===== src/rtl/core_mem_arb_pkg.sv =====
// Shared encodings for the core memory arbiter: FSM states and transaction owner.
package core_mem_arb_pkg;

  typedef enum logic [1:0] {
    ST_IDLE = 2'd0,
    ST_REQ  = 2'd1,
    ST_RSP  = 2'd2
  } arb_state_e;

  typedef enum logic {
    OWNER_LSU = 1'b0,
    OWNER_IFU = 1'b1
  } arb_owner_e;

endpackage


===== src/rtl/core_mem_arb_age.sv =====
// Saturating IFU starvation counter; force_ifu is raised once the IFU has lost MAX_WAIT times in a row.
module core_mem_arb_age #(
  parameter int MAX_WAIT = 4
) (
  input  logic clk,
  input  logic rst_n,
  input  logic cnt_inc,
  input  logic cnt_clr,
  output logic force_ifu
);

  localparam int CW = $clog2(MAX_WAIT + 1);
  localparam logic [CW-1:0] MAX_CNT = CW'(MAX_WAIT);

  logic [CW-1:0] age_r;

  // Count IFU losses, clear takes priority, hold at MAX_CNT.
  always_ff @(posedge clk or negedge rst_n) begin
    if (!rst_n) begin
      age_r <= {CW{1'b0}};
    end else if (cnt_clr) begin
      age_r <= {CW{1'b0}};
    end else if (cnt_inc && (age_r != MAX_CNT)) begin
      age_r <= age_r + CW'(1);
    end
  end

  assign force_ifu = (age_r == MAX_CNT);

endmodule


===== src/rtl/gnrl_dfflr.sv =====
// Generic load-enabled flop bank with asynchronous active-low reset to zero.
module gnrl_dfflr #(
  parameter int DW = 32
) (
  input  logic          clk,
  input  logic          rst_n,
  input  logic          lden,
  input  logic [DW-1:0] dnxt,
  output logic [DW-1:0] qout
);

  logic [DW-1:0] qout_r;

  // Capture dnxt when lden is high, otherwise hold.
  always_ff @(posedge clk or negedge rst_n) begin
    if (!rst_n) begin
      qout_r <= {DW{1'b0}};
    end else if (lden) begin
      qout_r <= dnxt;
    end
  end

  assign qout = qout_r;

endmodule


===== src/rtl/core_mem_arb.sv =====
// Single-port memory arbiter between IFU and LSU: one outstanding transaction,
// LSU priority with bounded IFU starvation, flush discards an in-flight fetch response.
module core_mem_arb
  import core_mem_arb_pkg::*;
#(
  parameter int AW       = 32,
  parameter int DW       = 64,
  parameter int MAX_WAIT = 4
) (
  input  logic            clk,
  input  logic            rst_n,
  input  logic            ifu_req_valid,
  output logic            ifu_req_ready,
  input  logic [AW-1:0]   ifu_req_addr,
  output logic            ifu_rsp_valid,
  input  logic            ifu_rsp_ready,
  output logic [DW-1:0]   ifu_rsp_data,
  input  logic            lsu_req_valid,
  output logic            lsu_req_ready,
  input  logic [AW-1:0]   lsu_req_addr,
  input  logic            lsu_req_wen,
  input  logic [DW-1:0]   lsu_req_wdata,
  input  logic [DW/8-1:0] lsu_req_wmask,
  output logic            lsu_rsp_valid,
  input  logic            lsu_rsp_ready,
  output logic [DW-1:0]   lsu_rsp_data,
  output logic            mem_req_valid,
  input  logic            mem_req_ready,
  output logic [AW-1:0]   mem_req_addr,
  output logic            mem_req_wen,
  output logic [DW-1:0]   mem_req_wdata,
  output logic [DW/8-1:0] mem_req_wmask,
  input  logic            mem_rsp_valid,
  output logic            mem_rsp_ready,
  input  logic [DW-1:0]   mem_rsp_data,
  input  logic            flush
);

  localparam int HW = AW + 1 + DW + DW / 8;

  arb_state_e state_r, state_nxt_s;
  arb_owner_e owner_r;
  logic       discard_r;
  logic       force_ifu_s, ifu_win_s, lsu_win_s, grant_s;
  logic       flush_ifu_s, discard_s, rsp_ready_s, rsp_fire_s;
  logic [HW-1:0] hold_nxt_s, hold_q_s;

  core_mem_arb_age #(.MAX_WAIT(MAX_WAIT)) u_age (
    .clk       (clk),
    .rst_n     (rst_n),
    .cnt_inc   (lsu_win_s & ifu_req_valid),
    .cnt_clr   (ifu_win_s | ~ifu_req_valid),
    .force_ifu (force_ifu_s)
  );

  // Grant, flush qualification, handshake outputs and next state.
  always_comb begin
    ifu_win_s     = 1'b0;
    lsu_win_s     = 1'b0;
    rsp_ready_s   = 1'b0;
    ifu_rsp_valid = 1'b0;
    lsu_rsp_valid = 1'b0;
    state_nxt_s   = state_r;
    flush_ifu_s   = flush & (owner_r == OWNER_IFU) & (state_r != ST_IDLE);
    discard_s     = discard_r | flush_ifu_s;
    // rst_n gating keeps both readys low while reset is held.
    if (rst_n && (state_r == ST_IDLE)) begin
      ifu_win_s = ifu_req_valid & ~flush & (~lsu_req_valid | force_ifu_s);
      lsu_win_s = lsu_req_valid & ~ifu_win_s;
    end else begin
      ifu_win_s = 1'b0;
    end
    grant_s = ifu_win_s | lsu_win_s;
    case (state_r)
      ST_IDLE: begin
        if (grant_s) begin
          state_nxt_s = ST_REQ;
        end else begin
          state_nxt_s = ST_IDLE;
        end
      end
      ST_REQ: begin
        if (mem_req_ready) begin
          state_nxt_s = ST_RSP;
        end else begin
          state_nxt_s = ST_REQ;
        end
      end
      ST_RSP: begin
        if (discard_s) begin
          rsp_ready_s = 1'b1;
        end else if (owner_r == OWNER_IFU) begin
          rsp_ready_s   = ifu_rsp_ready;
          ifu_rsp_valid = mem_rsp_valid;
        end else begin
          rsp_ready_s   = lsu_rsp_ready;
          lsu_rsp_valid = mem_rsp_valid;
        end
        if (mem_rsp_valid && rsp_ready_s) begin
          state_nxt_s = ST_IDLE;
        end else begin
          state_nxt_s = ST_RSP;
        end
      end
      default: begin
        state_nxt_s = ST_IDLE;
      end
    endcase
    rsp_fire_s = (state_r == ST_RSP) & mem_rsp_valid & rsp_ready_s;
  end

  // State, owner and discard registers.
  always_ff @(posedge clk or negedge rst_n) begin
    if (!rst_n) begin
      state_r   <= ST_IDLE;
      owner_r   <= OWNER_LSU;
      discard_r <= 1'b0;
    end else begin
      state_r <= state_nxt_s;
      if (grant_s) begin
        owner_r <= ifu_win_s ? OWNER_IFU : OWNER_LSU;
      end
      if (rsp_fire_s) begin
        discard_r <= 1'b0;
      end else if (flush_ifu_s) begin
        discard_r <= 1'b1;
      end
    end
  end

  // Fetches never write: wen, wdata and wmask are forced to zero on an IFU grant.
  assign hold_nxt_s = ifu_win_s
                    ? {ifu_req_addr, 1'b0, {DW{1'b0}}, {(DW/8){1'b0}}}
                    : {lsu_req_addr, lsu_req_wen, lsu_req_wdata, lsu_req_wmask};

  gnrl_dfflr #(.DW(HW)) u_hold (
    .clk   (clk),
    .rst_n (rst_n),
    .lden  (grant_s),
    .dnxt  (hold_nxt_s),
    .qout  (hold_q_s)
  );

  assign {mem_req_addr, mem_req_wen, mem_req_wdata, mem_req_wmask} = hold_q_s;
  assign mem_req_valid = (state_r == ST_REQ);
  assign mem_rsp_ready = rsp_ready_s;
  assign ifu_req_ready = ifu_win_s;
  assign lsu_req_ready = lsu_win_s;
  assign ifu_rsp_data  = mem_rsp_data;
  assign lsu_rsp_data  = mem_rsp_data;

endmodule


===== config.mk =====
export PLATFORM = ihp-sg13g2
export DESIGN_NAME = core_mem_arb
export DESIGN_NICKNAME = d
export VERILOG_FILES = /design/src/rtl/core_mem_arb_pkg.sv /design/src/rtl/core_mem_arb_age.sv /design/src/rtl/gnrl_dfflr.sv /design/src/rtl/core_mem_arb.sv
export SDC_FILE = /design/constraint.sdc
export NUM_CORES = 1
export LEC_CHECK = 0
export ABC_AREA = 1
export BUFFER_PORTS_ARGS = -buffer_cell sg13g2_buf_2
export CAP_MARGIN = 20
export CELL_PAD_IN_SITES_DETAIL_PLACEMENT = 0
export CELL_PAD_IN_SITES_GLOBAL_PLACEMENT = 1
export CORE_UTILIZATION = 28
export CTS_CLUSTER_DIAMETER = 80
export DETAILED_ROUTE_END_ITERATION = 6
export GPL_TIMING_DRIVEN = 0
export PLACE_DENSITY_LB_ADDON = 0.1
export SETUP_SLACK_MARGIN = 0.3
export SLEW_MARGIN = 10
export SYNTH_ARGS = -nofsm -noshare
export SYNTH_HDL_FRONTEND = slang
export SYNTH_SLANG_ARGS = --single-unit

===== constraint.sdc =====
create_clock -name clk -period 0.9 [get_ports clk]
set_input_delay 0.09 -clock clk [delete_from_list [all_inputs] [get_ports clk]]
set_output_delay 0.09 -clock clk [all_outputs]
set_load 0.02 [all_outputs]

===== ihp-sg13g2_excerpts/config.mk =====
# From ihp-sg13g2/config.mk (excerpt)
# A value set with ?= is a default, which the design's own settings replace.
export DONT_USE_CELLS += \
sg13g2_lgcp_1 \
sg13g2_sighold \
sg13g2_slgcp_1 \
sg13g2_dfrbp_2
export IO_PLACER_V ?= Metal2
export IO_PLACER_H ?= Metal3
export MIN_ROUTING_LAYER    ?= Metal2
export MAX_ROUTING_LAYER    ?= Metal5

===== ihp-sg13g2_excerpts/tech.lef =====
# From ihp-sg13g2/lef/sg13g2_tech.lef (excerpt)
LAYER Metal1
  TYPE ROUTING ;
  DIRECTION HORIZONTAL ;
  PITCH 0.42 ;
  WIDTH 0.16 ;
END Metal1
LAYER Metal2
  TYPE ROUTING ;
  DIRECTION VERTICAL ;
  PITCH 0.48 ;
  WIDTH 0.20 ;
END Metal2
LAYER Metal3
  TYPE ROUTING ;
  DIRECTION HORIZONTAL ;
  PITCH 0.42 ;
  WIDTH 0.20 ;
END Metal3
LAYER Metal4
  TYPE ROUTING ;
  DIRECTION VERTICAL ;
  PITCH 0.48 ;
  WIDTH 0.20 ;
END Metal4
LAYER Metal5
  TYPE ROUTING ;
  DIRECTION HORIZONTAL ;
  PITCH 0.42 ;
  WIDTH 0.20 ;
END Metal5
# From ihp-sg13g2/lef/sg13g2_stdcell.lef (excerpt)
SITE CoreSite
  CLASS CORE ;
  SIZE 0.48 BY 3.78 ;
END CoreSite

===== ihp-sg13g2_excerpts/setRC.tcl =====
# From ihp-sg13g2/setRC.tcl (excerpt)
# kohm/um and pF/um, for estimates until the routed wires are extracted.
set_layer_rc -layer Metal2 -resistance 2.53519E-03 -capacitance 1.69121E-04
set_layer_rc -layer Metal3 -resistance 1.54329E-03 -capacitance 1.82832E-04
set_layer_rc -layer Metal4 -resistance 6.31424E-04 -capacitance 1.66454E-04
set_layer_rc -layer Metal5 -resistance 6.84051E-04 -capacitance 8.57431E-05
set_wire_rc -signal -resistance 2.07259E-03 -capacitance 1.73072E-04
set_wire_rc -clock -resistance 2.48603E-03 -capacitance 1.44812E-04

===== ihp-sg13g2_excerpts/cells.lib =====
/* Parts of the Liberty data used for synthesis and timing (excerpt, values as in the source).
   Cells: for some kinds of gate, the type with the most instances after synthesis of run 1. Some
   cells of the worst setup path after layout of run 1 are included. Some of that path's arcs have
   their delay table, in full. Other cells, attributes and tables are omitted. */
/* ihp-sg13g2/lib/sg13g2_stdcell_typ_1p20V_25C.lib */
library (sg13g2_stdcell_typ_1p20V_25C) {
  delay_model : table_lookup;
  capacitive_load_unit (1,pf);
  leakage_power_unit : "1pW";
  time_unit : "1ns";
  voltage_unit : "1V";
  input_threshold_pct_fall : 50;
  input_threshold_pct_rise : 50;
  nom_temperature : 25;
  nom_voltage : 1.2;
  output_threshold_pct_fall : 50;
  output_threshold_pct_rise : 50;
  slew_lower_threshold_pct_fall : 20;
  slew_lower_threshold_pct_rise : 20;
  slew_upper_threshold_pct_fall : 80;
  slew_upper_threshold_pct_rise : 80;
  operating_conditions (sg13g2_stdcell_typ_1p20V_25C) {
    process : 1;
    temperature : 25;
    voltage : 1.2;
  }
  lu_table_template (TIMING_DELAY_7x7ds1) {
    variable_1 : input_net_transition;
    variable_2 : total_output_net_capacitance;
  }
  cell (sg13g2_buf_1) {
    area : 7.2576;
    cell_leakage_power : 110.317;
    pin (X) {
      direction : "output";
      function : "A";
      max_capacitance : 0.3;
    }
    pin (A) {
      direction : "input";
      capacitance : 0.00226339;
    }
  }
  cell (sg13g2_buf_4) {
    area : 14.5152;
    pin (X) {
      direction : "output";
      function : "A";
      max_capacitance : 1.2;
      timing () {
        related_pin : "A";
        timing_sense : positive_unate;
        timing_type : combinational;
        cell_fall (TIMING_DELAY_7x7ds1) {
          index_1 ("0.0186, 0.0966, 0.174, 0.3294, 0.6408, 1.263, 2.5074");
          index_2 ("0.001, 0.0936, 0.156, 0.2592, 0.432, 0.72, 1.2");
          values ( \
            "0.0624446, 0.126646, 0.162059, 0.219971, 0.3164, 0.47678, 0.744084", \
            "0.0998451, 0.165055, 0.200625, 0.258456, 0.354944, 0.515315, 0.782426", \
            "0.124525, 0.191821, 0.227359, 0.285247, 0.381483, 0.541902, 0.809068", \
            "0.159644, 0.231784, 0.267445, 0.325087, 0.421314, 0.581694, 0.848629", \
            "0.206049, 0.287523, 0.324136, 0.381138, 0.476863, 0.636349, 0.903047", \
            "0.260422, 0.356317, 0.393672, 0.451581, 0.546171, 0.704788, 0.970741", \
            "0.316414, 0.433542, 0.476436, 0.536923, 0.632485, 0.792146, 1.05667" \
          );
        }
      }
    }
    pin (A) {
      direction : "input";
      capacitance : 0.00370215;
    }
  }
  cell (sg13g2_dfrbpq_1) {
    area : 48.9888;
    cell_leakage_power : 510.516;
    pin (Q) {
      direction : "output";
      function : "IQ";
      max_capacitance : 0.3;
    }
    pin (CLK) {
      direction : "input";
      capacitance : 0.00276968;
    }
    pin (D) {
      direction : "input";
      capacitance : 0.00141962;
    }
    pin (RESET_B) {
      direction : "input";
      capacitance : 0.00508666;
    }
    ff (IQ,IQN) {
      clear : "RESET_B'";
      clocked_on : "CLK";
      next_state : "D";
    }
  }
  cell (sg13g2_dfrbpq_2) {
    area : 50.8032;
    pin (Q) {
      direction : "output";
      function : "IQ";
      max_capacitance : 0.6;
      timing () {
        related_pin : "CLK";
        timing_sense : non_unate;
        timing_type : rising_edge;
        cell_fall (TIMING_DELAY_7x7ds1) {
          index_1 ("0.0186, 0.0966, 0.174, 0.3294, 0.6408, 1.263, 2.5074");
          index_2 ("0.001, 0.0468, 0.078, 0.1296, 0.216, 0.36, 0.6");
          values ( \
            "0.166796, 0.229169, 0.264228, 0.321604, 0.417295, 0.576601, 0.841756", \
            "0.204373, 0.266674, 0.301771, 0.359087, 0.454836, 0.614001, 0.879566", \
            "0.229688, 0.291984, 0.327085, 0.384473, 0.480137, 0.639458, 0.904642", \
            "0.266348, 0.328652, 0.363775, 0.42114, 0.516847, 0.676008, 0.941281", \
            "0.317347, 0.379652, 0.414753, 0.472102, 0.567793, 0.727, 0.992259", \
            "0.386113, 0.448498, 0.483598, 0.540978, 0.636648, 0.795895, 1.06114", \
            "0.47277, 0.535037, 0.570129, 0.627507, 0.723248, 0.882508, 1.14765" \
          );
        }
      }
    }
    pin (CLK) {
      direction : "input";
      capacitance : 0.00277906;
    }
    pin (D) {
      direction : "input";
      capacitance : 0.00142328;
    }
    pin (RESET_B) {
      direction : "input";
      capacitance : 0.00513072;
    }
    ff (IQ,IQN) {
      clear : "RESET_B'";
      clocked_on : "CLK";
      next_state : "D";
    }
  }
  cell (sg13g2_inv_1) {
    area : 5.4432;
    cell_leakage_power : 63.0032;
    pin (Y) {
      direction : "output";
      function : "!(A)";
      max_capacitance : 0.3;
    }
    pin (A) {
      direction : "input";
      capacitance : 0.00286745;
    }
  }
  cell (sg13g2_nand2_1) {
    area : 7.2576;
    cell_leakage_power : 81.2456;
    pin (Y) {
      direction : "output";
      function : "!(A*B)";
      max_capacitance : 0.3;
    }
    pin (A) {
      direction : "input";
      capacitance : 0.00288593;
    }
    pin (B) {
      direction : "input";
      capacitance : 0.00297812;
    }
  }
  cell (sg13g2_nand3_1) {
    area : 9.072;
    pin (Y) {
      direction : "output";
      function : "!(A*B*C)";
      max_capacitance : 0.3;
      timing () {
        related_pin : "B";
        timing_sense : negative_unate;
        timing_type : combinational;
        cell_fall (TIMING_DELAY_7x7ds1) {
          index_1 ("0.0186, 0.0966, 0.174, 0.3294, 0.6408, 1.263, 2.5074");
          index_2 ("0.001, 0.0234, 0.039, 0.0648, 0.108, 0.18, 0.3");
          values ( \
            "0.0533148, 0.188643, 0.281644, 0.435409, 0.692412, 1.12095, 1.83511", \
            "0.0793009, 0.223065, 0.316535, 0.470481, 0.727995, 1.15692, 1.87092", \
            "0.0964369, 0.254611, 0.349713, 0.504202, 0.761771, 1.19054, 1.9057", \
            "0.119542, 0.308527, 0.411013, 0.569884, 0.82877, 1.25777, 1.97299", \
            "0.151558, 0.395689, 0.514605, 0.689952, 0.960926, 1.39386, 2.10871", \
            "0.19783, 0.52577, 0.675432, 0.886294, 1.19177, 1.65365, 2.38264", \
            "0.268195, 0.709684, 0.911292, 1.18024, 1.55747, 2.09096, 2.88425" \
          );
        }
      }
    }
    pin (A) {
      direction : "input";
      capacitance : 0.00287977;
    }
    pin (B) {
      direction : "input";
      capacitance : 0.00300949;
    }
    pin (C) {
      direction : "input";
      capacitance : 0.00297917;
    }
  }
  cell (sg13g2_nor2_1) {
    area : 7.2576;
    cell_leakage_power : 82.9235;
    pin (Y) {
      direction : "output";
      function : "!(A+B)";
      max_capacitance : 0.3;
    }
    pin (A) {
      direction : "input";
      capacitance : 0.00304068;
    }
    pin (B) {
      direction : "input";
      capacitance : 0.00291906;
    }
  }
}

# [Word level (Yosys, flattened, before mapping)]
# Cells that the tools add are included.
# Widths: inputs -> output; s select.
[totals] register_bits=112 inputBits=210 out_inout_bits=239 wordCells=55
[classes] add_sub_neg=1 n_eq_ne=4 muxes=22 n_bitwise=16 n_reduce_logical=7
[op_table] op="$mux 105" count=1
[op_table] op="$mux 1" count=16
[op_table] op="$and 1x1->1" count=8
[op_table] op="$mux 3" count=2
[op_table] op="$pmux 2 s3" count=1
[op_table] op="$reduce_bool 2->1" count=3
[op_table] op="$mux 2" count=2
[op_table] op="$not 1->1" count=4
[op_table] op="$or 1x1->1" count=4
[op_table] op="$add 3x1->3 const B" count=1
[op_table] op="$eq 3x3->1 const B" count=1
[op_table] op="$logic_and 1x1->1" count=3
[op_table] op="$ne 3x3->1 const B" count=1
[op_table] op="$eq 2x1->1 const B" count=1
[op_table] op="$eq 2x2->1 const B" count=1
[op_table] op="$logic_not 2->1" count=1

# [Depth between registers and ports, before layout]
# Gate-level depths: netlist of run 1.
[logic_depth] word_depth=10 mapped_depth=11 depth_no_buf=7

# [Cells and area by module]
# From an unflattened synthesis of run 1, not the netlist that was laid out.
[hier_totals] hier_cells=815 hier_area_um2=11546.8
[modules_own_cells] mod="gnrl_dfflr" n_inst=1 cells_each=444 area_per_inst_um2=8182.9
[modules_own_cells] mod="core_mem_arb" n_inst=1 cells_each=353 area_per_inst_um2=3071.8
[modules_own_cells] mod="core_mem_arb_age" n_inst=1 cells_each=18 area_per_inst_um2=292.1

# [Least setup slack after synthesis of run 1]
# Ideal clock, no wire load.
[synth_timing] kind="register -> register" start="reg u_age.age_r[1]" end="reg u_hold.qout_r[89] (netlist: u_hold.qout[89])" arrival_time_ns=0.828 t_required_ns=0.782 slack_ns=-0.046 path_stages_with_launch=12 path_buffers=4 period_less_slack_ns=0.946 cell_sequence="dfrbpq_1 -> nor2_2 -> nand2_2 -> nand2_2 -> buf_8 -> nand3_1 -> buf_4 -> buf_16 -> buf_16 -> nand2_2 -> nand2_2 -> nand2_1"
[synth_between] elab_chain_cells=7 word_cells_on_any_way=9 cone_classes="eq/ne (1); mux (3); bitwise (5)"
[synth_rtl] element="from (decl)" line="core_mem_arb_age.sv:15" rtl="logic [CW-1:0] age_r;"
[synth_rtl] element="from (signal assigned)" line="core_mem_arb_age.sv:20" rtl="age_r <= {CW{1'b0}};"
[synth_rtl] element="from (signal assigned)" line="core_mem_arb_age.sv:22" rtl="age_r <= {CW{1'b0}};"
[synth_rtl] element="from (signal assigned)" line="core_mem_arb_age.sv:24" rtl="age_r <= age_r + CW'(1);"
[synth_rtl] element="$eq 3x3->1 (*)" line="core_mem_arb_age.sv:28" rtl="assign force_ifu = (age_r == MAX_CNT);"
[synth_rtl] element="$or 1x1->1 (*)" line="core_mem_arb.sv:68" rtl="ifu_win_s = ifu_req_valid & ~flush & (~lsu_req_valid | force_ifu_s);"
[synth_rtl] element="$and 1x1->1 (*)" line="core_mem_arb.sv:68"
[synth_rtl] element="$not 1->1" line="core_mem_arb.sv:69" rtl="lsu_win_s = lsu_req_valid & ~ifu_win_s;"
[synth_rtl] element="$and 1x1->1" line="core_mem_arb.sv:69"
[synth_rtl] element="$mux 1" line="core_mem_arb.sv:67" rtl="if (rst_n && (state_r == ST_IDLE)) begin"
[synth_rtl] element="$or 1x1->1" line="core_mem_arb.sv:73" rtl="grant_s = ifu_win_s | lsu_win_s;"
[synth_rtl] element="to (signal assigned)" line="gnrl_dfflr.sv:17" rtl="qout_r <= {DW{1'b0}};"
[synth_rtl] element="to (signal assigned)" line="gnrl_dfflr.sv:19" rtl="qout_r <= dnxt;"
[synth_rtl] element="to (decl)" line="gnrl_dfflr.sv:12" rtl="logic [DW-1:0] qout_r;"
# Every way passes the cells marked *; elsewhere a longest branch is shown, timed or not.
# A chain may end at the register's enable or synchronous reset.

# [Worst setup path in the final report of run 1]
[layout_timing] start="reg state_r[0]" end="out lsu_req_ready"
[layout_between] elab_chain_cells=3
[layout_rtl] element="from (decl)" line="core_mem_arb.sv:41" rtl="arb_state_e state_r, state_nxt_s;"
[layout_rtl] element="from (signal assigned)" line="core_mem_arb.sv:119" rtl="state_r <= state_nxt_s;"
[layout_rtl] element="$logic_not 2->1" line="core_mem_arb.sv:67"
[layout_rtl] element="$logic_and 1x1->1" line="core_mem_arb.sv:67"
[layout_rtl] element="$mux 1" line="core_mem_arb.sv:67"
[layout_rtl] element="to (decl)" line="core_mem_arb.sv:19" rtl="output logic lsu_req_ready,"
# No other way between the ends.

# [Use of the excerpt's cells after synthesis of run 1]
[synth_cells_by_type] lib_cell="nand2_1" count=251 total_area_um2=1821.7
[synth_cells_by_type] lib_cell="buf_1" count=134 total_area_um2=972.5
[synth_cells_by_type] lib_cell="dfrbpq_1" count=112 total_area_um2=5486.7
[synth_cells_by_type] lib_cell="nand3_1" count=106 total_area_um2=961.6
[synth_cells_by_type] lib_cell="inv_1" count=39 total_area_um2=212.3
[synth_cells_by_type] lib_cell="buf_4" count=12 total_area_um2=174.2
[synth_cells_by_type] lib_cell="nor2_1" count=5 total_area_um2=36.3
[synth_cells_by_type] lib_cell="other types (17)" count=122 total_area_um2=1551.3
[synth_cells_by_type] lib_cell="all cells" count=781 total_area_um2=11216.6

# [Worst setup path after layout of run 1, arc by arc]
# Extracted parasitics: loads include the wires, and delays are computed at the effective capacitance, not at the whole load.
[layout_path_start] kind="register -> output" launch_clk_at_ns=0.2979
[layout_arcs] lib_cell="dfrbpq_2" pins="CLK to Q" edge_in_out="rise to fall" wire_delay_in_ns=0.0000 input_transition_ns=0.0314 fanout=3 output_load_pF=0.0169 arc_delay_ns=0.1945 t_out_ns=0.4925
[layout_arcs] lib_cell="nor2_2" pins="A to Y" edge_in_out="fall to rise" wire_delay_in_ns=0.0002 input_transition_ns=0.0387 fanout=2 output_load_pF=0.0089 arc_delay_ns=0.0695 t_out_ns=0.5622
[layout_arcs] lib_cell="nand3_1" pins="B to Y" edge_in_out="rise to fall" wire_delay_in_ns=0.0001 input_transition_ns=0.0553 fanout=1 output_load_pF=0.0046 arc_delay_ns=0.0880 t_out_ns=0.6502
[layout_arcs] lib_cell="buf_4" pins="A to X" edge_in_out="fall to fall" wire_delay_in_ns=0.0000 input_transition_ns=0.0660 fanout=2 output_load_pF=0.0241 arc_delay_ns=0.1011 t_out_ns=0.7514
[layout_arcs] lib_cell="buf_16" pins="A to X" edge_in_out="fall to fall" wire_delay_in_ns=0.0004 input_transition_ns=0.0334 fanout=3 output_load_pF=0.0166 arc_delay_ns=0.0729 t_out_ns=0.8247
[layout_arcs] lib_cell="a21oi_2" pins="B1 to Y" edge_in_out="fall to rise" wire_delay_in_ns=0.0003 input_transition_ns=0.0196 fanout=1 output_load_pF=0.0093 arc_delay_ns=0.0654 t_out_ns=0.8904
[layout_arcs] lib_cell="buf_8" pins="A to X" edge_in_out="rise to rise" wire_delay_in_ns=0.0000 input_transition_ns=0.0671 fanout=3 output_load_pF=0.0405 arc_delay_ns=0.0946 t_out_ns=0.9851
[layout_arcs] lib_cell="buf_16" pins="A to X" edge_in_out="rise to rise" wire_delay_in_ns=0.0013 input_transition_ns=0.0343 fanout=2 output_load_pF=0.0220 arc_delay_ns=0.0677 t_out_ns=1.0541
[layout_arcs] lib_cell="buf_16" pins="A to X" edge_in_out="rise to rise" wire_delay_in_ns=0.0002 input_transition_ns=0.0201 fanout=2 output_load_pF=0.0233 arc_delay_ns=0.0611 t_out_ns=1.1154
[layout_arcs] lib_cell="buf_16" pins="A to X" edge_in_out="rise to rise" wire_delay_in_ns=0.0002 input_transition_ns=0.0197 fanout=1 output_load_pF=0.0266 arc_delay_ns=0.0615 t_out_ns=1.1771
[layout_path_end] arrival_time_ns=1.1776 t_required_ns=0.8100 slack_ns=-0.3676

==> metrics.cfg, run 1 <==
[synthesis]
ys_warn_count=1
synthFlopType=dfrbpq_1
synthCells=781
syn_avg_cell_area_um2=14.4
yosysTopAreaCellShare=0.489
synth_top_cell_by_area=dfrbpq_1
synth_common_cells=251 x nand2_1, 134 x buf_1, 112 x dfrbpq_1, 106 x nand3_1, 39 x inv_1
synth_cell_types=24
synth_most_common_cell=nand2_1
ys_seq_area_frac=0.489
synth_area_leaders=dfrbpq_1 49%, nand2_1 16%, buf_1 8.7%, nand3_1 8.6%, nand2_2 3.3%
syn_area_um2=11200
synth_nets=991
ys_ff_latch=112

[route]
firstDrtPassIters=4
dr.first_iter.drc_count=328
num_vias=7005
drc=0
ant_nets=0
drt-wirelength-per-cell_um=29.3
viasPerCell=4.85
drt-total-wl_um=42300

[sta]
rsz0062_at_grt=yes
slew_violations=0
setup_violations=115
drv_fanout=1
fin_tns_setup_ps=-32450
hold_viol=0
max_freq_ghz=0.789
worst_pin_slew_ps=257
finalCriticalPeriod_ps=1270
fin_crit_sh=1.41
worst_slack_ps=-368
fin_skew_ps=17.4
slew_headroom=0.897

[min_path]
holdPathEnd=u_hold.qout[96]$_DFFE_PN0P_
hp-class=input pin to flop
hold_start=lsu_req_addr[23]
holdPathStages=5

[power]
peakVddDrop_uv=24400
p_leak_uw=1.34
power.density_nw_per_um2=1220

[clocking]
cts_tree=done
clk_path_buf_depth=2
htree_levels=4
clock_latency_ps=310
path_clk_slew_ps=30
cts_sinks=112
tritoncts.num_buffers=17
cts_root_buffer=buf_8

[placed_design]
portBuffers=384
gp_congestion=0.703
dp_hpwl_um=32700
place_area_um2=15300

[global_routing]
grt_usage=0.0970
grt_max_degree=17
grt_pass1_wl_um=59400
grt_pass1_vias=7651
antenna_found_initial=0
grt_overflow=0

[floorplanning]
die_w_um=235
well_tap_count=0
placementRows=52
dieHeight_um=235
coreArea_um2=39200
start_util=0.286
die_area_um2=55300
ios=449

[setup_path]
crit_type=flop to primary output
crit_path_start_kind=flop
rr_endpoint=u_hold.qout[34]$_DFFE_PN0P_
crit_required_ps=810
end_kind=primary output
cp_max_fo=3
reg2reg_depth=13
worstReg2RegStart=state_r[0]$_DFF_PN0_
rrSetupSlack_ps=-330
crit_arrival_ps=1180

[final_layout]
fillers=2163
area_growth_pct=95.8
multi_input_area_um2=3980
final_nets=1642
insertedDiodeCount=0
post-route-util=0.559
final_area_um2=22000
ff_latch_area_um2=5680
drive_gt1_frac=0.500

[status]
status=finished with violations
violations=max-fanout violations, negative setup slack

[job]
max_cap_violations=0

[sequential cells by signal, summed over array words and instances (netlist names)]
signal	cells
u_age.age_r	3
discard_r	1
state_r	2
u_hold.qout	105
owner_r	1
[kinds of logic after synthesis]
logic type	count (synthesis)	synth area share
AND/OR/NAND/NOR	441	0.327
buffers and inverters	219	0.175
flip-flops	112	0.489
AO/OA/AOI/OAI	8	0.00696
XOR/XNOR	1	0.00129
[cell type report]
cell class                      instances  share of cell area
Timing Repair Buffer                  632               0.412
Sequential cell                       112               0.259
Multi-Input combinational cell        450               0.181
Buffer                                179              0.0981
Clock buffer                           32              0.0391
Inverter                               40              0.0107
[metrics by stage]
stage	setup slack (ps)	instances	hold slack, ps	total power, uW
floorplan	-37.3	781	185	13800
global placement	-1610	1165	258	16800
detailed placement	-1410	1231	259	17000
CTS	-405	1407	0.251	25100
global route	-441	1445	-31.0	28000
finish	-368	1445	11.6	26800
[worst max-delay path, cell delays in order, from the launching register on]
cell and delay [ps]:
dfrbpq_2 190, nor2_2 70, nand3_1 90, buf_4 100
buf_16 70, a21oi_2 70, buf_8 90, buf_16 70
buf_16 60, buf_16 60
[where the power goes]
group	switching (uW)	internal [uW]	total [uW]
clock	1550	2850	4410
combinational	4390	6850	11200
sequential	1100	10000	11100
total	7040	19700	26800
[per-layer routing]
layer | routed length (um) | track usage
Metal2 | 22600 | 0.233
Metal3 | 19100 | 0.161
Metal4 | 608 | 0
Metal5 | 0 | 0
[how the worst max path moves through the flow]
stage                               start                     endpoint  slack (ps)  cells after the start
2_1_floorplan  u_age.age_r[0]$_DFFE_PN0P_  u_hold.qout[89]$_DFFE_PN0P_         -40                     11
3_3_place_gp                        rst_n   u_hold.qout[0]$_DFFE_PN0P_       -1610                     10
3_5_place_dp                        rst_n  u_hold.qout[88]$_DFFE_PN0P_       -1410                     15
4_1_cts              state_r[1]$_DFF_PN0_                lsu_req_ready        -410                      9
5_1_grt              state_r[0]$_DFF_PN0_                lsu_req_ready        -440                      9
6_report             state_r[0]$_DFF_PN0_                lsu_req_ready        -370                      9
[repair_timing]
action	4_1_cts	5_1_grt
resized for setup	336	150
endpoints found under the setup margin	278	265
setup buffers	65	38
pin swaps	13	12
gates cloned	0	0
hold endpoints to repair	81	0
hold buffers	79	0
[placed cells by master (no fill, tap or decap), types with 2 or more instances in the layout]
cell type / synthesis / final
nand3_1: 106 / 106
nor2_2: 2 / 7
a21oi_1: 4 / 4
nand2_2: 34 / 80
dlygate4sd3_1: 0 / 79
buf_16: 3 / 57
inv_1: 39 / 38
buf_2: 17 / 299
nor2b_2: 0 / 2
nor3_2: 1 / 2
buf_8: 13 / 145
dfrbpq_1: 112 / 7
nor2b_1: 4 / 2
buf_4: 12 / 21
nand2_1: 251 / 205
buf_1: 134 / 242
o21ai_1: 3 / 3
nand4_1: 33 / 33
dfrbpq_2: 0 / 105
Power figures use the tool's default switching activity.
==> inputs of run 2 (changes only) <==
Settings changed: SYNTH_HIERARCHICAL set to 1.
==> run 2 against run 1 <==
The flow finishes with violations (negative hold slack, max-fanout violations, negative setup slack). Synthesized cell count grew 4.4%. Cell count grew 3.1%. Global-route usage shrank 0.76 points. Sequential share of layout area grew 0.099 points. First-iteration DRC count shrank 41%. Critical path depth grew 11. Clock skew shrank 3.2 ps. Sequential cell count is the same. Largest power group unchanged.
==> metrics.cfg, run 2 <==
[floorplanning]
placementRows=53  ; was 52
die_w_um=238  ; was 235 um
coreArea_um2=40600  ; was 39200 um2
dieHeight_um=238  ; was 235 um
start_util=0.285  ; was 0.286
well_tap_count=0  ; unchanged
ios=449  ; unchanged
die_area_um2=56700  ; was 55300 um2

[clocking]
cts_root_buffer=buf_8  ; unchanged
tritoncts.num_buffers=17  ; unchanged
clk_path_buf_depth=2  ; unchanged
htree_levels=4  ; unchanged
cts_tree=done  ; unchanged
path_clk_slew_ps=30  ; about the same
clock_latency_ps=320  ; was 310 ps
cts_sinks=112  ; unchanged

[synthesis]
synth_common_cells=310 x nand2_1, 128 x buf_1, 112 x dfrbpq_1, 79 x nor2b_1, 54 x nand2_2  ; was 251 x nand2_1, 134 x buf_1, 112 x dfrbpq_1, 106 x nand3_1, 39 x inv_1
syn_area_um2=11500  ; was 11200 um2
ys_seq_area_frac=0.475  ; was 0.489
synth_nets=1025  ; was 991
synth_top_cell_by_area=dfrbpq_1  ; unchanged
synth_compound_area_frac=0.0275  ; was 0.00696
ys_ff_latch=112  ; unchanged
synth_most_common_cell=nand2_1  ; unchanged
yosysTopAreaCellShare=0.475  ; was 0.489
synth_mux_area_frac=0  ; unchanged
synth-simple-area-share=0.323  ; was 0.327
synth_area_leaders=dfrbpq_1 48%, nand2_1 19%, buf_1 8.0%, nor2b_1 6.2%, nand2_2 5.1%  ; was dfrbpq_1 49%, nand2_1 16%, buf_1 8.7%, nand3_1 8.6%, nand2_2 3.3%
syn_avg_cell_area_um2=14.2  ; was 14.4 um2
synth_cell_types=23  ; was 24
synthFlopType=dfrbpq_1  ; unchanged
synthCells=815  ; was 781
ys_warn_count=5  ; was 1
synth-xor-area-share=0  ; was 0.00129
synth_comb_area_leader=simple AND/OR/NAND/NOR gates  ; unchanged

[placed_design]
dp_hpwl_um=31900  ; was 32700 um
portBuffers=384  ; unchanged
gp_congestion=0.677  ; was 0.703

[route]
viasPerCell=4.61  ; was 4.85
dr.first_iter.drc_count=194  ; was 328
drc=0  ; unchanged
num_vias=6875  ; was 7005
firstDrtPassIters=4  ; unchanged
ant_nets=0  ; unchanged
drt-total-wl_um=40600  ; was 42300 um
drt-wirelength-per-cell_um=27.2  ; was 29.3 um

[setup_path]
cpMostUsedCell=buf_16  ; unchanged
cp_max_fo=8  ; was 3
rrSetupSlack_ps=-700  ; was -330 ps
max_stage_delay_ps=190  ; about the same
crit_arrival_ps=1810  ; was 1180 ps
crit_buf_inv=13  ; was 6
crit_required_ps=1100  ; was 810 ps
crit_end=u_hold/qout[54]$_DFFE_PN0P_  ; was lsu_req_ready
rr_endpoint=u_hold/qout[54]$_DFFE_PN0P_  ; was u_hold.qout[34]$_DFFE_PN0P_
end_kind=flop  ; was primary output
cp_cell_sequence=inv_2, nor3_2, nor2b_1, nor3_2, nand2_2, buf_8, buf_16, buf_16, buf_16, buf_16, nand2_2, buf_8, inv_8, buf_16, buf_16, buf_16, buf_16, buf_16, nand2_2, nand2_2  ; was nor2_2, nand3_1, buf_4, buf_16, a21oi_2, buf_8, buf_16, buf_16, buf_16
worstReg2RegStart=u_age/age_r[2]$_DFFE_PN0P_  ; was state_r[0]$_DFF_PN0_
slowest_stage=dfrbpq_2  ; unchanged
setup.worst_path.start=u_age/age_r[2]$_DFFE_PN0P_  ; was state_r[0]$_DFF_PN0_
reg2reg_depth=20  ; was 13
crit_type=flop to flop  ; was flop to primary output
crit_path_start_kind=flop  ; unchanged
crit_family=buffers and inverters  ; unchanged
cp.depth=20  ; was 9

[min_path]
hp-class=input pin to flop  ; unchanged
hold_start=ifu_req_valid  ; was lsu_req_addr[23]

[sta]
setup_violations=115  ; unchanged
finalHoldWorstSlack_ps=-18.2  ; was 11.6 ps
slew_violations=0  ; unchanged
drv_fanout=1  ; unchanged
worst_slack_ps=-705  ; was -368 ps
fin_skew_ps=14.2  ; was 17.4 ps
hold_viol=1  ; was 0
slew_headroom=0.891  ; was 0.897
fin_crit_sh=1.78  ; was 1.41
finalCriticalPeriod_ps=1600  ; was 1270 ps
max_freq_ghz=0.623  ; was 0.789 GHz
rsz0062_at_grt=yes  ; unchanged
worst_pin_slew_ps=273  ; was 257 ps
fin_tns_setup_ps=-69270  ; was -32450 ps

[final_layout]
final_cell_mix=305 x buf_2, 272 x buf_1, 227 x nand2_1  ; was 299 x buf_2, 242 x buf_1, 205 x nand2_1
final_nets=1687  ; was 1642
layout_commonest_cell=buf_2  ; unchanged
drive_gt1_frac=0.520  ; was 0.500
post-route-util=0.540  ; was 0.559
area_growth_pct=89.7  ; was 95.8%
insertedDiodeCount=0  ; unchanged
fillers=2333  ; was 2163
largest_reg_flops=105  ; unchanged

[power]
p_total_uw=29000  ; was 26800 uW
power.density_nw_per_um2=1320  ; was 1220 nW/um2
peakVddDrop_uv=84500  ; was 24400 uV
p_leak_uw=1.41  ; was 1.34 uW

[global_routing]
metal2_usage=0.211  ; was 0.233
grt_overflow=0  ; unchanged
grt_pass1_vias=7202  ; was 7651
grt_pass1_wl_um=56600  ; was 59400 um
busiest_layer=Metal2  ; unchanged
grt_use_metal3=0.153  ; was 0.161
antenna_found_initial=0  ; unchanged
grt_usage=0.0894  ; was 0.0970
grt_max_degree=17  ; unchanged
grt_use_metal4=0  ; unchanged

[job]
max_cap_violations=0  ; unchanged

[status]
violations=negative hold slack, max-fanout violations, negative setup slack  ; was max-fanout violations, negative setup slack
status=finished with violations  ; unchanged

-- run 2: cell count changes in the layout (fill, tap and decap cells not counted), sizes merged, moves of 4 or more --
cell         change
nand4           -33
dlygate4sd3     -20
nand2           +79
a21oi            -4
nor2b           +77
o21ai           +31
nand3          -104
buf             +19
-- run 2: cells by family after synthesis --
logic type / count (synthesis)
buffers and inverters: 208
AO/OA/AOI/OAI: 35
AND/OR/NAND/NOR: 460
flip-flops: 112
-- run 2: worst min-delay path, cell delays in order --
cell and delay [ps]:
buf_2 60, nand2_2 40, nor3_1 50
-- run 2: worst min-delay path by stage --
| stage | slack (ps) | endpoint | cells past startpoint |
|---|---|---|---|
| after floorplan | 190 | discard_r$_DFFE_PN0P_ | 0 |
| after global routing | -30 | u_age/age_r[1]$_DFFE_PN0P_ | 3 |
| after global placement | 270 | state_r[1]$_DFF_PN0_ | 3 |
| after detailed placement | 280 | u_hold/qout[41]$_DFFE_PN0P_ | 2 |
| after CTS | -40 | u_age/age_r[1]$_DFFE_PN0P_ | 3 |
| final | -20 | u_age/age_r[1]$_DFFE_PN0P_ | 3 |
-- run 2: area by class of cell --
cell class | instances | area (um2) | share of cell area
Buffer | 167 | 2030 | 0.0927
Inverter | 41 | 241 | 0.0110
Sequential cell | 112 | 5690 | 0.260
Timing Repair Buffer | 643 | 8710 | 0.397
Multi-Input combinational cell | 495 | 4390 | 0.200
Clock buffer | 32 | 858 | 0.0392
-- run 2: metal layers --
layer / wire [um] / up-vias
Metal5: 0 / -
Metal4: 175 / 0
Metal3: 18500 / 34
Metal2: 21900 / 3084
Metal1: - / 3757
-- run 2: repair_timing --
item / CTS / global route
endpoints found under the hold margin: 44 / 16
pin swaps: 11 / 10
hold buffers: 44 / 15
gates resized for setup: 293 / 193
setup buffers: 71 / 73
setup endpoints to repair: 293 / 249
-- run 2: power breakdown --
group          switching (uW)  internal, uW
Clock                    1540          2850
Combinational            5090          8110
Sequential               1160         10300
-- run 2: metrics by stage --
| stage | std cells | instance area [um2] | setup WS, ps |
|---|---|---|---|
| 2_1_floorplan | 815 | 11700 | -342 |
| 3_3_place_gp | 1199 | 15200 | -1800 |
| 3_5_place_dp | 1255 | 15600 | -2120 |
| 4_1_cts | 1402 | 19800 | -743 |
| 5_1_grt | 1490 | 21900 | -817 |
| 6_report | 1490 | 21900 | -705 |
==> inputs of run 3 (changes only) <==
Settings changed: ABC_AREA 1 to not set.
Clock period 0.9 ns to 1.9 ns, I/O delays scaled along.
==> run 3 against run 2 <==
The flow finishes with violations (max-fanout violations). Clock skew fell by 11 ps. Sequential cell count did not move. Sequential share of layout area rose by 9.9 points. Sequential power fell by 55%. Cell area fell by 30%. Power fell by 64%. Die area fell by 7.1%. Wire length fell by 20%. Clock power fell by 56%. Largest cell class is now flip-flops and latches. Largest power group is now registers.
==> metrics.cfg, run 3 <==
[status]
status=finished with violations  ; unchanged
violations=max-fanout violations  ; was negative hold slack, max-fanout violations, negative setup slack

[job]
max_cap_violations=0  ; unchanged

[clocking]
cts_tree=done  ; unchanged
htree_levels=4  ; unchanged
cts_sinks=112  ; unchanged
path_clk_slew_ps=30  ; about the same
tritoncts.num_buffers=17  ; unchanged
cts_hold_buf=0  ; was 44
clock_latency_ps=300  ; was 320 ps
clk_path_buf_depth=2  ; unchanged
cts_root_buffer=buf_8  ; unchanged

[synthesis]
synth_common_cells=133 x buf_1, 132 x mux2_1, 112 x dfrbpq_1, 77 x and2_1  ; was 310 x nand2_1, 128 x buf_1, 112 x dfrbpq_1, 79 x nor2b_1, 54 x nand2_2
synth_area_leaders=dfrbpq_1 52%, mux2_1 23%, buf_1 9.1%, and2_1 6.6%, buf_16 3.0%  ; was dfrbpq_1 48%, nand2_1 19%, buf_1 8.0%, nor2b_1 6.2%, nand2_2 5.1%
synthFlopType=dfrbpq_1  ; unchanged
syn_area_um2=10600  ; was 11500 um2
synth_cell_types=26  ; was 23
synth_top_cell_by_area=dfrbpq_1  ; unchanged
synth_most_common_cell=buf_1  ; was nand2_1
ys_warn_count=5  ; unchanged
ys_ff_latch=112  ; unchanged
synthCells=523  ; was 815
ys_seq_area_frac=0.518  ; was 0.475
syn_avg_cell_area_um2=20.2  ; was 14.2 um2
yosysTopAreaCellShare=0.518  ; was 0.475
synth_nets=733  ; was 1025

[min_path]
hold_start=ifu_req_valid  ; unchanged
hp-class=input pin to flop  ; unchanged

[global_routing]
busiest_layer=Metal2  ; unchanged
metal2_usage=0.168  ; was 0.211
grt_pass1_wl_um=44400  ; was 56600 um
antenna_found_initial=0  ; unchanged
grt_usage=0.0781  ; was 0.0894
grt_pass1_vias=5528  ; was 7202
grt_max_degree=17  ; unchanged
grt_overflow=0  ; unchanged
grt_use_metal3=0.146  ; was 0.153
grt_use_metal4=0  ; unchanged

[sta]
slew_violations=0  ; unchanged
fin_crit_sh=0.796
finalCriticalPeriod_ps=1510
worst_pin_slew_ps=277  ; was 273 ps
hold_viol=0  ; was 1
fin_skew_ps=3.05  ; was 14.2 ps
max_freq_ghz=0.661
drv_fanout=1  ; unchanged
rsz0062_at_grt=no  ; was yes
setup_violations=0  ; was 115
slew_headroom=0.890  ; was 0.891
fin_tns_setup_ps=0  ; was -69270 ps
finalHoldWorstSlack_ps=104  ; was -18.2 ps

[setup_path]
crit_path_start_kind=input pin  ; was flop
end_kind=flop  ; unchanged
crit_type=input pin to flop  ; was flop to flop
reg2reg_depth=10  ; was 20
rrSetupSlack_ps=450  ; was -700 ps
worstReg2RegStart=u_age/age_r[1]$_DFFE_PN0P_  ; was u_age/age_r[2]$_DFFE_PN0P_
slowest_stage=mux2_1  ; was dfrbpq_2
crit_end=u_hold/qout[75]$_DFFE_PN0P_  ; was u_hold/qout[54]$_DFFE_PN0P_
cp_max_fo=8  ; unchanged
cp_cell_sequence=buf_2, buf_2, buf_8, buf_4, buf_8, nand2_1, nor2_2, buf_16, buf_16, buf_4, buf_16, buf_2, mux2_1  ; was inv_2, nor3_2, nor2b_1, nor3_2, nand2_2, buf_8, buf_16, buf_16, buf_16, buf_16, nand2_2, buf_8, inv_8, buf_16, buf_16, buf_16, buf_16, buf_16, nand2_2, nand2_2
setup.worst_path.start=rst_n  ; was u_age/age_r[2]$_DFFE_PN0P_
max_stage_delay_ps=180  ; was 190 ps
crit_arrival_ps=1690  ; was 1810 ps
crit_required_ps=2080  ; was 1100 ps
rr_endpoint=u_hold/qout[102]$_DFFE_PN0P_  ; was u_hold/qout[54]$_DFFE_PN0P_

[final_layout]
area_growth_pct=44.6  ; was 89.7%
final_cell_mix=386 x buf_2, 166 x buf_1, 132 x mux2_1  ; was 305 x buf_2, 272 x buf_1, 227 x nand2_1
fillers=2309  ; was 2333
drive_gt1_frac=0.456  ; was 0.520
layout_commonest_cell=buf_2  ; unchanged
largest_reg_flops=105  ; unchanged
final_nets=1181  ; was 1687
insertedDiodeCount=0  ; unchanged

[floorplanning]
coreArea_um2=37400  ; was 40600 um2
ios=449  ; unchanged
dieHeight_um=229  ; was 238 um
placementRows=51  ; was 53
die_area_um2=52600  ; was 56700 um2
well_tap_count=0  ; unchanged
start_util=0.283  ; was 0.285
die_w_um=229  ; was 238 um

[placed_design]
portBuffers=384  ; unchanged
gp_congestion=0.624  ; was 0.677
dp_hpwl_um=28100  ; was 31900 um

[power]
power.density_nw_per_um2=680  ; was 1320 nW/um2
peakVddDrop_uv=12800  ; was 84500 uV
p_leak_uw=1.50  ; was 1.41 uW
p_total_uw=10400  ; was 29000 uW

[route]
drc=0  ; unchanged
drt-wirelength-per-cell_um=33.4  ; was 27.2 um
dr.first_iter.drc_count=168  ; was 194
ant_nets=0  ; unchanged
drt-total-wl_um=32400  ; was 40600 um
firstDrtPassIters=4  ; unchanged
num_vias=4846  ; was 6875
viasPerCell=5.00  ; was 4.61

-- run 3: cell count changes after synthesis, moves of 11 or more --
cell	change
nand2_2	-54
o21ai_1	-31
mux2_1	+132
inv_1	-33
nand2_1	-305
buf_2	-15
nor2b_1	-77
and2_1	+76
buf_8	-11
-- run 3: where the power goes --
group	internal [uW]	switching [uW]	total (uW)
Sequential	4750	368	5120
Combinational	1720	1640	3360
Clock	1260	663	1930
-- run 3: how the worst min path moves through the flow --
stage                                  end  slack [ps]  cells past startpoint
6_report        u_age/age_r[0]$_DFFE_PN0P_         100                      3
5_1_grt               state_r[0]$_DFF_PN0_          80                      3
4_1_cts               state_r[0]$_DFF_PN0_          80                      3
3_5_place_dp   u_hold/qout[29]$_DFFE_PN0P_         310                      1
3_3_place_gp    u_hold/qout[8]$_DFFE_PN0P_         310                      1
2_1_floorplan        discard_r$_DFFE_PN0P_         290                      0
-- run 3: kinds of logic (layout without fill, tap and decap cells) --
logic type / Yosys count / count (layout) / share of synthesized area
compound gates: 8 / 8 / 0.00737
buf+inv: 157 / 603 / 0.145
xor+xnor: 2 / 2 / 0.00274
simple gates: 107 / 107 / 0.0912
mux: 137 / 137 / 0.236
flops: 112 / 112 / 0.518
-- run 3: what timing repair did --
item | CTS | global route
gates resized for setup | 21 | 9
setup buffers | 2 | 0
endpoints found under the setup margin | 110 | 34
pin swaps | 0 | 2
-- run 3: routing by layer --
metal	vias to the layer above	share of wire	wire [um]
Metal3	14	0.51	16500
Metal2	2241	0.49	15800
Metal1	2591	-	-
Metal5	-	0	0
Metal4	0	0.0025	80
-- run 3: layout make-up --
type	count	area [um2]	area share
sequential	112	5490	0.359
timing repair buffer	429	3950	0.258
multi-input combinational	254	3570	0.233
buffer	152	1520	0.0992
clock buffer	17	749	0.0490
inverter	5	29.0	0.00190
-- run 3: stage by stage --
step | instance area (um2) | cells | setup slack [ps] | util
after floorplan | 10600 | 523 | 797 | -
after global placement | 14100 | 907 | -732 | 0.376
after detailed placement | 14400 | 950 | -923 | 0.385
after CTS | 15200 | 969 | 303 | 0.407
after global routing | 15300 | 969 | 305 | 0.409
final | 15300 | 969 | 388 | 0.409
-- run 3: worst max-delay path, delay by kind of cell --
family                 cells  cell delay [ps]
buffers and inverters     10             1110
multiplexers               1              180
AND/OR/NAND/NOR            2              200
